===== src/rtl/pool_sched_pkg.sv =====
// Shared state type and sizing helpers for the pooling read sequencer.
package pool_sched_pkg;

    typedef enum logic [1:0] {
        ST_IDLE  = 2'd0,
        ST_RUN   = 2'd1,
        ST_HOLD  = 2'd2,
        ST_DRAIN = 2'd3
    } seq_state_e;

    function automatic int win_size(input int k);
        return k * k;
    endfunction

    function automatic int cnt_w(input int n);
        return (n > 1) ? $clog2(n) : 1;
    endfunction

endpackage


===== src/rtl/pool_sched_dly.sv =====
// Fixed-latency shift line carrying the {eop, en} pair from RAM read to operator input.
module pool_sched_dly #(
    parameter int DELAY = 5
) (
    input  logic       clk,
    input  logic       rst,
    input  logic [1:0] din,
    output logic [1:0] dout
);

    logic [DELAY-1:0][1:0] pipe_q;

    always_ff @(posedge clk or posedge rst) begin
        if (rst) begin
            pipe_q <= '0;
        end else begin
            pipe_q[0] <= din;
            for (int i = 1; i < DELAY; i++) begin
                pipe_q[i] <= pipe_q[i-1];
            end
        end
    end

    assign dout = pipe_q[DELAY-1];

endmodule


===== src/rtl/pool_rd_sequencer.sv =====
// Walks one output row of K x K pooling windows over the row-buffer ring, issuing one read per cycle.
//   state    | meaning
//   IDLE     | waiting for start; all counters at zero
//   RUN      | issuing reads back-to-back
//   HOLD     | parked at a window boundary until out_rdy
//   DRAIN    | last read issued, waiting for it to reach the operator
module pool_rd_sequencer
    import pool_sched_pkg::*;
#(
    parameter int W_IN   = 32,
    parameter int C      = 32,
    parameter int K      = 3,
    parameter int STRIDE = 2,
    parameter int W_OUT  = 16,
    parameter int RING   = 5,
    parameter int ADDR_W = 13,
    parameter int DELAY  = 5
) (
    input  logic              clk,
    input  logic              rst,
    input  logic              start,
    input  logic [2:0]        start_row,
    input  logic              out_rdy,
    output logic              rd_en,
    output logic [ADDR_W-1:0] rd_addr,
    output logic              op_din_en,
    output logic              op_din_eop,
    output logic              busy,
    output logic              done
);

    localparam int OX_W = cnt_w(W_OUT);
    localparam int CH_W = cnt_w(C);
    localparam int K_W  = cnt_w(K);
    localparam int DC_W = cnt_w(DELAY);

    seq_state_e        state_q, state_d;
    logic [OX_W-1:0]   ox_q, ox_d;
    logic [CH_W-1:0]   ch_q, ch_d;
    logic [K_W-1:0]    ky_q, ky_d;
    logic [K_W-1:0]    kx_q, kx_d;
    logic [DC_W-1:0]   dly_cnt_q, dly_cnt_d;
    logic [2:0]        row_q, row_d;
    logic              rd_en_q, rd_en_d;
    logic [ADDR_W-1:0] rd_addr_q, rd_addr_d;
    logic              eop_q, eop_d;
    logic              busy_q, busy_d;
    logic              done_q, done_d;

    logic              accept, active, win_first, issue, last_rd, win_last;
    logic [2:0]        row_base;
    logic [31:0]       row_full, col_full, addr_full;
    logic [1:0]        dly_out;

    assign win_first = (kx_q == '0) && (ky_q == '0);
    assign win_last  = (kx_q == K_W'(K-1)) && (ky_q == K_W'(K-1));
    assign last_rd   = win_last && (ch_q == CH_W'(C-1)) && (ox_q == OX_W'(W_OUT-1));
    // done_q marks the cycle where the FSM is already IDLE but busy is still reported.
    assign accept    = (state_q == ST_IDLE) && start && !done_q;
    assign active    = accept || (state_q == ST_RUN) || (state_q == ST_HOLD);
    assign issue     = active && (!win_first || out_rdy);
    assign row_base  = (state_q == ST_IDLE) ? start_row : row_q;

    always_comb begin
        row_full = 32'(row_base) + 32'(ky_q);
        if (row_full >= 32'(RING)) begin
            row_full = row_full - 32'(RING);
        end
        col_full = 32'(ox_q) * 32'(STRIDE) + 32'(kx_q);
        if (col_full > 32'(W_IN - 1)) begin
            col_full = 32'(W_IN - 1);
        end
        addr_full = (row_full * 32'(W_IN) + col_full) * 32'(C) + 32'(ch_q);
    end

    always_comb begin
        ox_d = ox_q;
        ch_d = ch_q;
        ky_d = ky_q;
        kx_d = kx_q;
        if (issue) begin
            if (kx_q == K_W'(K-1)) begin
                kx_d = '0;
                if (ky_q == K_W'(K-1)) begin
                    ky_d = '0;
                    if (ch_q == CH_W'(C-1)) begin
                        ch_d = '0;
                        ox_d = (ox_q == OX_W'(W_OUT-1)) ? '0 : ox_q + OX_W'(1);
                    end else begin
                        ch_d = ch_q + CH_W'(1);
                    end
                end else begin
                    ky_d = ky_q + K_W'(1);
                end
            end else begin
                kx_d = kx_q + K_W'(1);
            end
        end
    end

    always_comb begin
        state_d   = state_q;
        dly_cnt_d = dly_cnt_q;
        done_d    = 1'b0;
        row_d     = accept ? start_row : row_q;
        if (state_q == ST_DRAIN) begin
            if (dly_cnt_q == '0) begin
                state_d = ST_IDLE;
                done_d  = 1'b1;
            end else begin
                dly_cnt_d = dly_cnt_q - DC_W'(1);
            end
        end else if (active) begin
            if (issue && last_rd) begin
                state_d   = ST_DRAIN;
                dly_cnt_d = DC_W'(DELAY - 1);
            end else if (issue) begin
                state_d = ST_RUN;
            end else begin
                state_d = (state_q == ST_IDLE) ? ST_RUN : ST_HOLD;
            end
        end
        busy_d    = (state_d != ST_IDLE) || done_d;
        rd_en_d   = issue;
        rd_addr_d = issue ? ADDR_W'(addr_full) : rd_addr_q;
        eop_d     = issue && win_last;
    end

    always_ff @(posedge clk or posedge rst) begin
        if (rst) begin
            state_q   <= ST_IDLE;
            ox_q      <= '0;
            ch_q      <= '0;
            ky_q      <= '0;
            kx_q      <= '0;
            dly_cnt_q <= '0;
            row_q     <= '0;
            rd_en_q   <= 1'b0;
            rd_addr_q <= '0;
            eop_q     <= 1'b0;
            busy_q    <= 1'b0;
            done_q    <= 1'b0;
        end else begin
            state_q   <= state_d;
            ox_q      <= ox_d;
            ch_q      <= ch_d;
            ky_q      <= ky_d;
            kx_q      <= kx_d;
            dly_cnt_q <= dly_cnt_d;
            row_q     <= row_d;
            rd_en_q   <= rd_en_d;
            rd_addr_q <= rd_addr_d;
            eop_q     <= eop_d;
            busy_q    <= busy_d;
            done_q    <= done_d;
        end
    end

    pool_sched_dly #(
        .DELAY (DELAY)
    ) u_dly (
        .clk  (clk),
        .rst  (rst),
        .din  ({eop_q, rd_en_q}),
        .dout (dly_out)
    );

    assign rd_en      = rd_en_q;
    assign rd_addr    = rd_addr_q;
    assign op_din_en  = dly_out[0];
    assign op_din_eop = dly_out[1] & dly_out[0];
    assign busy       = busy_q;
    assign done       = done_q;

endmodule


===== config.mk =====
export PLATFORM = ihp-sg13g2
export DESIGN_NAME = pool_rd_sequencer
export DESIGN_NICKNAME = d
export VERILOG_FILES = /design/src/rtl/pool_sched_pkg.sv /design/src/rtl/pool_sched_dly.sv /design/src/rtl/pool_rd_sequencer.sv
export SDC_FILE = /design/constraint.sdc
export NUM_CORES = 1
export LEC_CHECK = 0
export BUFFER_PORTS_ARGS = -buffer_cell sg13g2_buf_2
export CAP_MARGIN = 30
export CORE_MARGIN = 35
export CORE_UTILIZATION = 51
export CTS_CLUSTER_SIZE = 7
export DETAILED_ROUTE_END_ITERATION = 8
export PLACE_DENSITY = 0.84
export SLEW_MARGIN = 20
export SYNTH_ARGS = -nofsm -noshare
export SYNTH_HDL_FRONTEND = slang
export SYNTH_HIERARCHICAL = 1
export SYNTH_SLANG_ARGS = --single-unit

===== constraint.sdc =====
create_clock -name clk -period 1.4 [get_ports clk]
set_clock_uncertainty 0.2 [all_clocks]
set_input_delay 0.35 -clock clk [delete_from_list [all_inputs] [get_ports clk]]
set_output_delay 0.35 -clock clk [all_outputs]
set_load 0.02 [all_outputs]

==> results.ini, run 1 <==
[outcome]
status=finished with violations
violations=hold timing

[yosys]
yosysSeqAreaShare_pct=60.53
yosys.cell_types.count=32
syn_nets=196
syn_avg_cell_area_sq_um=20.55
yosysWarnings=4
syn_inst=189
netlist_area_sq_mm=0.003885
synth-seq-cells=48
yosys-top-cells-area=dfrbpq_1 61%, mux2_1 7.0%, xnor2_1 3.4%
synth_top_cell_area_share_pct=60.53
yosysTopAreaCell=dfrbpq_1
synth-main-ff-cell=dfrbpq_1

[critical_path]
path_cells=nor2_2 -> buf_2 -> mux2_1 -> o21ai_1 -> and2_2 -> a21oi_1 -> a22oi_1
required_ns=1.31
crit_path_top_delay_cell=dfrbpq_2
critPathLaunchType=register
worstSetupPathType=reg -> reg
cp_slowest_stage_delay_ns=0.20
cp-end-kind=register
r2r_cells=7
worst_ep_arrival_time_ns=1.30
path_max_fanout=5

[clock_tree]
cts_sinks=48
cts_tree=built
insertion_delay_ns=0.23
root_buffer=buf_4
cts_inserted_buffers=9
clockBufferDepth=2
hold_buffers=0
cts_max_level=3
path_clk_slew_ns=0.04

[die]
io_pins=25
die_width_um=157.3
std_cell_rows=22
num_tap_cells=0
initial_core_util_pct=53.77
die-area_sq_mm=0.02474
die_y_um=157.3
coreArea_sq_mm=0.007225

[timing]
slew_headroom_pct=91.02
setup_tns_ns=0
hold_ws_ns=-0.001916
max_freq_mhz=716.4
layout_setup_ws_ns=0.004071
setup_viol=0
worstMarginPinSlew_ns=0.2251
finalCriticalPeriod_ns=1.396
final_max_slew_viol_count=0
final_hold_viol_count=3
finalCritPeriodShare_pct=99.71
fanout_violations=0
rsz0062_at_grt=true

[global_route]
grt_pass1_vias=1516
grt_pass1_wl_um=9518
grt_max_degree=9
antenna_found_initial=0
track_usage_pct=3.506
grt_overflow=0

[placement]
place_area_sq_mm=0.004264
dp_slack_ns=-0.1866
io_buffers=24
dp_hpwl_um=4592
gp_congestion=0.5007

[power]
leakagePower_nw=199.0
peakVddDrop_mv=8.437
powerDensity_mw_per_mm2=983.0

[cells_and_area]
drive_gt1_share_pct=23.90
fin_util_pct=61.50
n_antenna_cell=0
design_area_sq_mm=0.004443
nFillCells=366
final_cell_mix=46 x dfrbpq_1, 31 x buf_1, 28 x buf_2
area_growth_syn_to_layout_pct=14.39
nets=260
final_common_cell=dfrbpq_1

[route]
wl_metal4_um=55
vias=1450
routedLengthmetal2_um=3404
postRouteAntennaNets=0
drt_iter0_markers=80
wl_metal3_um=2543
routedWlPerCell_um=23.93
routed_via_density=5.777
top_layer=Metal5
drcViolationCount=0
drt_wl_total_um=6006
dr.pass1.iters=4

[hold_path]
hp-class=reg -> reg
min_path_cells=0

[flow_run]
maxCapViolations=0

[sequential cells by signal, summed over array words and instances, names as in the netlist]
signal and cells:
rd_addr 13, eop_q 1, dly_cnt_q 3, rd_en 1
u_dly/dout 2, ox_q 4, ch_q 5, u_dly/pipe_q 8
state_q 2, row_q 3, busy 1, kx_q 2
ky_q 2, done 1
[area by class of cell]
| class | count | area [sq um] | area share, % |
|---|---|---|---|
| inverters | 12 | 72.58 | 1.633 |
| flip-flops and latches | 48 | 2355 | 53.00 |
| multi-input cells | 122 | 1392 | 31.32 |
| repair buffers | 60 | 493.5 | 11.11 |
| clock buffers | 9 | 130.6 | 2.940 |
[worst paths after layout]
kind                            startpoint               to  slack [ns]
min reg2reg                u_dly/pipe_q[7]    u_dly/dout[1]      -0.002
max in group asynchronous              rst       rd_addr[6]        0.52
min                        u_dly/pipe_q[7]    u_dly/dout[1]      -0.002
max                             state_q[0]      rd_addr[10]       0.004
max reg2reg                     state_q[0]      rd_addr[10]       0.004
min in group asynchronous              rst  u_dly/pipe_q[3]        0.16
[kinds of logic after synthesis]
logic type	synth area share (%)
XOR/XNOR	5.231
AO/OA/AOI/OAI	7.191
AND/OR/NAND/NOR	14.99
multiplexers	8.034
flip-flops	60.53
buffers and inverters	4.017
[synth_stat cells, types with 3 or more instances]
master    count
inv_2         3
o21ai_1      12
nor3_1        6
xnor2_1       9
and2_1       10
inv_1         9
dfrbpq_1     48
xor2_1        5
nor2_1        9
nor3_2        3
nand2_1      13
a21oi_1       8
a21o_1        6
mux2_1       15
nand3_1       6
[metrics by stage]
| step | cells | power (mW) |
|---|---|---|
| after floorplan | 189 | 3.480 |
| after global placement | 238 | 3.792 |
| after detailed placement | 238 | 3.845 |
| after CTS | 248 | 4.368 |
| after global routing | 251 | 4.598 |
| final | 251 | 4.368 |
[per-layer routing]
layer   GRT usage, %  up-vias
Metal5             0        -
Metal4             0        2
Metal3         5.093       22
Metal2         9.397      630
Metal1             -      796
[power by group]
group	internal, mW	total, mW	switching (mW)
Clock	0.236	0.515	0.279
Sequential	2.38	2.53	0.146
Combinational	0.660	1.32	0.664
Total	3.28	4.37	1.09
[what timing repair did]
item                       4_1_cts  5_1_grt
gates cloned                     0        0
resized for setup                0        9
setup buffers                    1        3
pin swaps                        1       11
setup endpoints to repair        3       20
[critical path, delay by kind of cell (launching register included)]
| family | cells | cell delay [ns] |
|---|---|---|
| and+or+nand+nor | 2 | 0.27 |
| muxes | 1 | 0.19 |
| buffers and inverters | 1 | 0.13 |
| DFF | 1 | 0.20 |
| AOI/OAI and AO/OA | 3 | 0.27 |
Power figures use the tool's default switching activity.
==> run 2: changes to the inputs <==
--- a/config.mk
+++ b/config.mk
@@ -5,9 +5,9 @@
 export SDC_FILE = /design/constraint.sdc
 export NUM_CORES = 1
 export LEC_CHECK = 0
-export BUFFER_PORTS_ARGS = -buffer_cell sg13g2_buf_2
+export BUFFER_PORTS_ARGS = -buffer_cell sg13g2_buf_4
 export CAP_MARGIN = 30
-export CORE_MARGIN = 35
+export CORE_MARGIN = 18
 export CORE_UTILIZATION = 51
 export CTS_CLUSTER_SIZE = 7
 export DETAILED_ROUTE_END_ITERATION = 8
==> run 2 against run 1 <==
Against the previous run:
- the flow still finishes with violations (hold timing)
- sequential power is essentially flat
- via count increased by 0.83%
- routed wire length down 5.8%
- non-clock buffer count down 5
==> results.ini, run 2 (same netlist as run 1, synthesis figures left out) <==
[cells_and_area]
largest_reg_flops=13  ; unchanged
drive_gt1_share_pct=23.98  ; was 23.90%
area_growth_syn_to_layout_pct=17.84  ; was 14.39%
final_cell_mix=46 x dfrbpq_1, 34 x buf_4, 25 x buf_1  ; was 46 x dfrbpq_1, 31 x buf_1, 28 x buf_2
n_antenna_cell=0  ; unchanged
final_common_cell=dfrbpq_1  ; unchanged
nets=255  ; was 260
nFillCells=357  ; was 366

[timing]
hold_ws_ns=-0.001825  ; was -0.001916 ns
fanout_violations=0  ; unchanged
setup_viol=0  ; unchanged
finalCriticalPeriod_ns=1.388  ; was 1.396 ns
final_max_slew_viol_count=0  ; unchanged
slew_headroom_pct=91.08  ; was 91.02%
finalCritPeriodShare_pct=99.16  ; was 99.71%
rsz0062_at_grt=true  ; unchanged
layout_setup_ws_ns=0.01180  ; was 0.004071 ns
max_freq_mhz=720.4  ; was 716.4 MHz
worstMarginPinSlew_ns=0.2236  ; was 0.2251 ns
final_hold_viol_count=2  ; was 3

[die]
die_width_um=123.3  ; was 157.3 um
die_y_um=123.3  ; was 157.3 um
coreArea_sq_mm=0.007225  ; unchanged
initial_core_util_pct=53.77  ; unchanged
die-area_sq_mm=0.01520  ; was 0.02474 sq mm
num_tap_cells=0  ; unchanged
std_cell_rows=22  ; unchanged
io_pins=25  ; unchanged

[route]
dr.pass1.iters=5  ; was 4
wl_metal3_um=2286  ; was 2543 um
routed_via_density=5.943  ; was 5.777
drt_iter0_markers=93  ; was 80
routedLengthmetal2_um=3288  ; was 3404 um
vias=1462  ; was 1,450
drcViolationCount=0  ; unchanged
wl_metal4_um=84  ; was 55 um
postRouteAntennaNets=0  ; unchanged
drt_wl_total_um=5659  ; was 6006 um
routedWlPerCell_um=23.00  ; was 23.93 um

[global_route]
grt_pass1_vias=1510  ; was 1,516
grt_pass1_wl_um=9295  ; was 9518 um
grt_overflow=0  ; unchanged
antenna_found_initial=0  ; unchanged
grt_max_degree=9  ; unchanged
track_usage_pct=5.375  ; was 3.506%

[hold_path]
hp-class=reg -> reg  ; unchanged

[clock_tree]
cts_inserted_buffers=9  ; unchanged
cts_tree=built  ; unchanged
cts_sinks=48  ; unchanged
clockBufferDepth=2  ; unchanged
hold_buffers=0  ; unchanged
insertion_delay_ns=0.22  ; was 0.23 ns
path_clk_slew_ns=0.04  ; about the same
root_buffer=buf_4  ; unchanged
cts_max_level=3  ; unchanged

[placement]
io_buffers=24  ; unchanged
gp_congestion=0.4762  ; was 0.5007
dp_hpwl_um=4267  ; was 4592 um
dp_slack_ns=-0.1567  ; was -0.1866 ns

[power]
peakVddDrop_mv=5.795  ; was 8.437 mV
powerDensity_mw_per_mm2=986.4  ; was 983.0 mW/mm^2
leakagePower_nw=196.0  ; was 199.0 nW

[critical_path]
worst_ep_arrival_time_ns=1.28  ; was 1.30 ns
required_ns=1.29  ; was 1.31 ns
critPathLaunchType=register  ; unchanged
worstSetupPathType=reg -> reg  ; unchanged
path_max_fanout=3  ; was 5
cp-end-kind=register  ; unchanged

[outcome]
status=finished with violations  ; unchanged
violations=hold timing  ; unchanged

[flow_run]
maxCapViolations=0  ; unchanged

-- run 2: metal layers --
layer,share of wire (%),GRT usage (%)
Metal2,58,14.55
Metal3,40,7.825
Metal4,1.5,0
Metal5,0,0
-- run 2: final cells by class --
type | instances | area, sq um | share of cell area [%]
flip-flops and latches | 48 | 2355 | 51.45
multi-input cells | 122 | 1386 | 30.28
repair buffers | 55 | 633.2 | 13.83
inverters | 12 | 72.58 | 1.585
clock buffers | 9 | 130.6 | 2.854
-- run 2: timing repair --
item / CTS / global route
gates resized for setup: 2 / 5
setup buffers: 1 / 3
setup endpoints to repair: 3 / 18
pin swaps: 2 / 6
-- run 2: critical path: stages (launching register included) --
cell	delay, ns
dfrbpq_2	0.20
nor2_2	0.11
mux2_2	0.22
xor2_1	0.13
mux2_2	0.22
xnor2_1	0.10
o21ai_1	0.09
-- run 2: worst paths after layout --
path / endpoint / cells after the start / slack [ns] / start
setup / recovery: rd_addr[12] / 6 / 0.01 / state_q[0]
hold / removal: u_dly/pipe_q[5] / 0 / -0.002 / u_dly/pipe_q[3]
setup reg to reg: rd_addr[12] / 6 / 0.01 / state_q[0]
hold reg to reg: u_dly/pipe_q[5] / 0 / -0.002 / u_dly/pipe_q[3]
max in group asynchronous: state_q[1] / 3 / 0.54 / rst
min in group asynchronous: u_dly/dout[1] / 2 / 0.14 / rst
-- run 2: power by group --
group	switching [mW]	total (mW)	internal, mW
clock	0.275	0.511	0.236
sequential	0.160	2.54	2.38
combinational	0.668	1.46	0.793
-- run 2: through the flow --
step	TNS, ns	total power, mW	util [%]	area (sq um)	cells
after floorplan	-0.1748	3.480	-	3886	189
after global placement	-1.159	3.908	60.75	4389	233
after detailed placement	-1.878	3.964	60.75	4389	233
after CTS	0	4.510	62.88	4543	243
after global routing	-0.3288	4.752	63.36	4578	246
final	0	4.516	63.36	4578	246
==> run 3: changes to the inputs <==
--- a/config.mk
+++ b/config.mk
@@ -7,6 +7,7 @@
 export LEC_CHECK = 0
 export BUFFER_PORTS_ARGS = -buffer_cell sg13g2_buf_4
 export CAP_MARGIN = 30
+export CORE_ASPECT_RATIO = 0.8
 export CORE_MARGIN = 18
 export CORE_UTILIZATION = 51
 export CTS_CLUSTER_SIZE = 7
==> run 3 against run 2 <==
Against the previous run:
- the run now ends clean
- final area increased by 0.79%
- final cell count rose by 3.3%
- worst hold slack better by 0.0036 ns
- worst setup slack hardly changed
- critical path depth increased by 1
- non-clock buffer count increased by 8
- count of clock-buffer cells in the layout stayed put
- via count up 2.7%
- register-to-register slack about the same
- global-route usage rose by 0.50 points
- largest cell class unchanged
==> results.ini, run 3 (same netlist as run 1, synthesis figures left out) <==
[outcome]
status=finished clean  ; was finished with violations

[timing]
final_hold_viol_count=0  ; was 2
finalCritPeriodShare_pct=99.13  ; was 99.16%
fanout_violations=0  ; unchanged
final_max_slew_viol_count=0  ; unchanged
max_freq_mhz=720.5  ; was 720.4 MHz
finalCriticalPeriod_ns=1.388  ; about the same
rsz0062_at_grt=true  ; unchanged
slew_headroom_pct=90.61  ; was 91.08%
worstMarginPinSlew_ns=0.2355  ; was 0.2236 ns
setup_viol=0  ; unchanged

[die]
io_pins=25  ; unchanged
initial_core_util_pct=53.00  ; was 53.77%
num_tap_cells=0  ; unchanged
die_y_um=114.1  ; was 123.3 um
die_width_um=133.6  ; was 123.3 um
coreArea_sq_mm=0.007330  ; was 0.007225 sq mm
std_cell_rows=20  ; was 22
die-area_sq_mm=0.01524  ; was 0.01520 sq mm

[placement]
io_buffers=24  ; unchanged
gp_congestion=0.4614  ; was 0.4762
place_area_sq_mm=0.004402  ; was 0.004389 sq mm
placed_cells=239  ; was 233
dp_hpwl_um=4408  ; was 4267 um

[hold_path]
min_path_cells=0  ; unchanged
hold_start=u_dly/pipe_q[5]  ; was u_dly/pipe_q[3]
hold_path_end=u_dly/pipe_q[7]  ; was u_dly/pipe_q[5]
hp-class=reg -> reg  ; unchanged

[global_route]
grt_pass1_vias=1595  ; was 1,510
track_usage_pct=5.875  ; was 5.375%
grt_overflow=0  ; unchanged
grt_max_degree=9  ; unchanged
grt_pass1_wl_um=9864  ; was 9295 um
antenna_found_initial=0  ; unchanged

[cells_and_area]
area_growth_syn_to_layout_pct=18.78  ; was 17.84%
multi_input_area_sq_mm=0.001383  ; was 0.001386 sq mm
drive_gt1_share_pct=22.44  ; was 23.98%
final_common_cell=dfrbpq_1  ; unchanged
final_cell_mix=46 x dfrbpq_1, 34 x buf_4, 31 x buf_1  ; was 46 x dfrbpq_1, 34 x buf_4, 25 x buf_1
register_area_sq_mm=0.002355  ; unchanged
design_area_sq_mm=0.004614  ; was 0.004578 sq mm
fin_cells=254  ; was 246
largest_reg_flops=13  ; unchanged
nets=263  ; was 255
n_antenna_cell=0  ; unchanged
nFillCells=358  ; was 357

[power]
powerDensity_mw_per_mm2=964.6  ; was 986.4 mW/mm^2
leakagePower_nw=200.4  ; was 196.0 nW
peakVddDrop_mv=7.655  ; was 5.795 mV
finalPower_mw=4.451  ; was 4.516 mW

[clock_tree]
cts_sinks=48  ; unchanged
path_clk_slew_ns=0.05  ; was 0.04 ns
clockBufferDepth=2  ; unchanged
insertion_delay_ns=0.23  ; was 0.22 ns
cts_inserted_buffers=9  ; unchanged
cts_max_level=3  ; unchanged
cts_tree=built  ; unchanged
root_buffer=buf_4  ; unchanged

[route]
drt_iter0_markers=85  ; was 93
postRouteAntennaNets=0  ; unchanged
dr.pass1.iters=4  ; was 5
drt_wl_total_um=5793  ; was 5659 um
routed_via_density=5.913  ; was 5.943
vias=1502  ; was 1,462
drcViolationCount=0  ; unchanged
routedWlPerCell_um=22.81  ; was 23.00 um

[critical_path]
worst_ep_arrival_time_ns=1.30  ; was 1.28 ns
cp_slowest_stage_delay_ns=0.21  ; was 0.22 ns
crit_path_top_delay_cell=mux2_2  ; unchanged
timing.critical_path.mode_cell=mux2_2  ; unchanged
path_max_fanout=5  ; was 3
path_buf_inv=1  ; was 0
r2r-start=state_q[0]  ; unchanged
path_cells=nor2_2 -> mux2_2 -> xor2_1 -> mux2_2 -> buf_1 -> a21oi_1 -> a22oi_1  ; was nor2_2 -> mux2_2 -> xor2_1 -> mux2_2 -> xnor2_1 -> o21ai_1
required_ns=1.31  ; was 1.29 ns
worstSetupPathType=reg -> reg  ; unchanged
cp_top_family=multiplexers  ; unchanged
regToRegEndpoint=rd_addr[11]  ; was rd_addr[12]
timing.reg2reg.setup_slack_ns=0.01  ; about the same
cp-end-kind=register  ; unchanged
critPathLaunchType=register  ; unchanged
r2r_cells=7  ; was 6

[flow_run]
maxCapViolations=0  ; unchanged

## run 3: changes by cell type in the layout (fill, tap and decap cells not counted), sizes merged
cell         previous run  this run
buf                    64        69
dlygate4sd3             0         3
## run 3: worst reg2reg max path, stage delays in order, from the launching register on
cell and delay [ns]:
dfrbpq_2 0.20, nor2_2 0.11, mux2_2 0.21, xor2_1 0.12, mux2_2 0.21, buf_1 0.07
a21oi_1 0.09, a22oi_1 0.06
## run 3: layout make-up
type                    instances  area share (%)
flip-flops and latches         48           51.04
inverters                      12           1.573
clock buffers                   9           2.831
multi-input cells             122           29.96
repair buffers                 63           14.59
## run 3: worst max path at each step
stage,cells after the start,to,from,slack [ns]
finish,7,rd_addr[11],state_q[0],0.01
global placement,9,ch_q[3],start,-0.11
CTS,8,ch_q[3],state_q[1],0.006
detailed placement,9,ch_q[3],start,-0.17
global route,7,rd_addr[12],state_q[0],-0.08
floorplan,6,ox_q[2],start,-0.06
## run 3: stage by stage
stage	setup TNS (ns)	util, %	setup WS, ns	hold WS, ns
after CTS	0	62.60	0.005818	0.004431
final	0	62.95	0.01213	0.001813
after floorplan	-0.1748	-	-0.06038	-0.01642
after global routing	-0.2773	62.95	-0.07722	0.008893
after detailed placement	-3.415	60.05	-0.1747	-0.01578
after global placement	-2.025	60.05	-0.1087	-0.01533
## run 3: routing by layer
layer   up-vias  global-route usage [%]  wire length [um]
Metal4        0                       0               128
Metal2      658                   15.77              3176
Metal1      814                       -                 -
Metal5        -                       0                 0
Metal3       30                   8.733              2488
## run 3: repair_timing
item | 4_1_cts | 5_1_grt
hold buffers | 3 | 0
setup endpoints to repair | 4 | 23
pin swaps | 2 | 4
resized for setup | 0 | 5
setup buffers | 1 | 2
hold endpoints to repair | 3 | 0
## run 3: power by group
part | total [mW] | switching [mW] | internal [mW]
clock | 0.515 | 0.279 | 0.236
combinational | 1.40 | 0.658 | 0.744
sequential | 2.53 | 0.151 | 2.38
total | 4.45 | 1.09 | 3.36
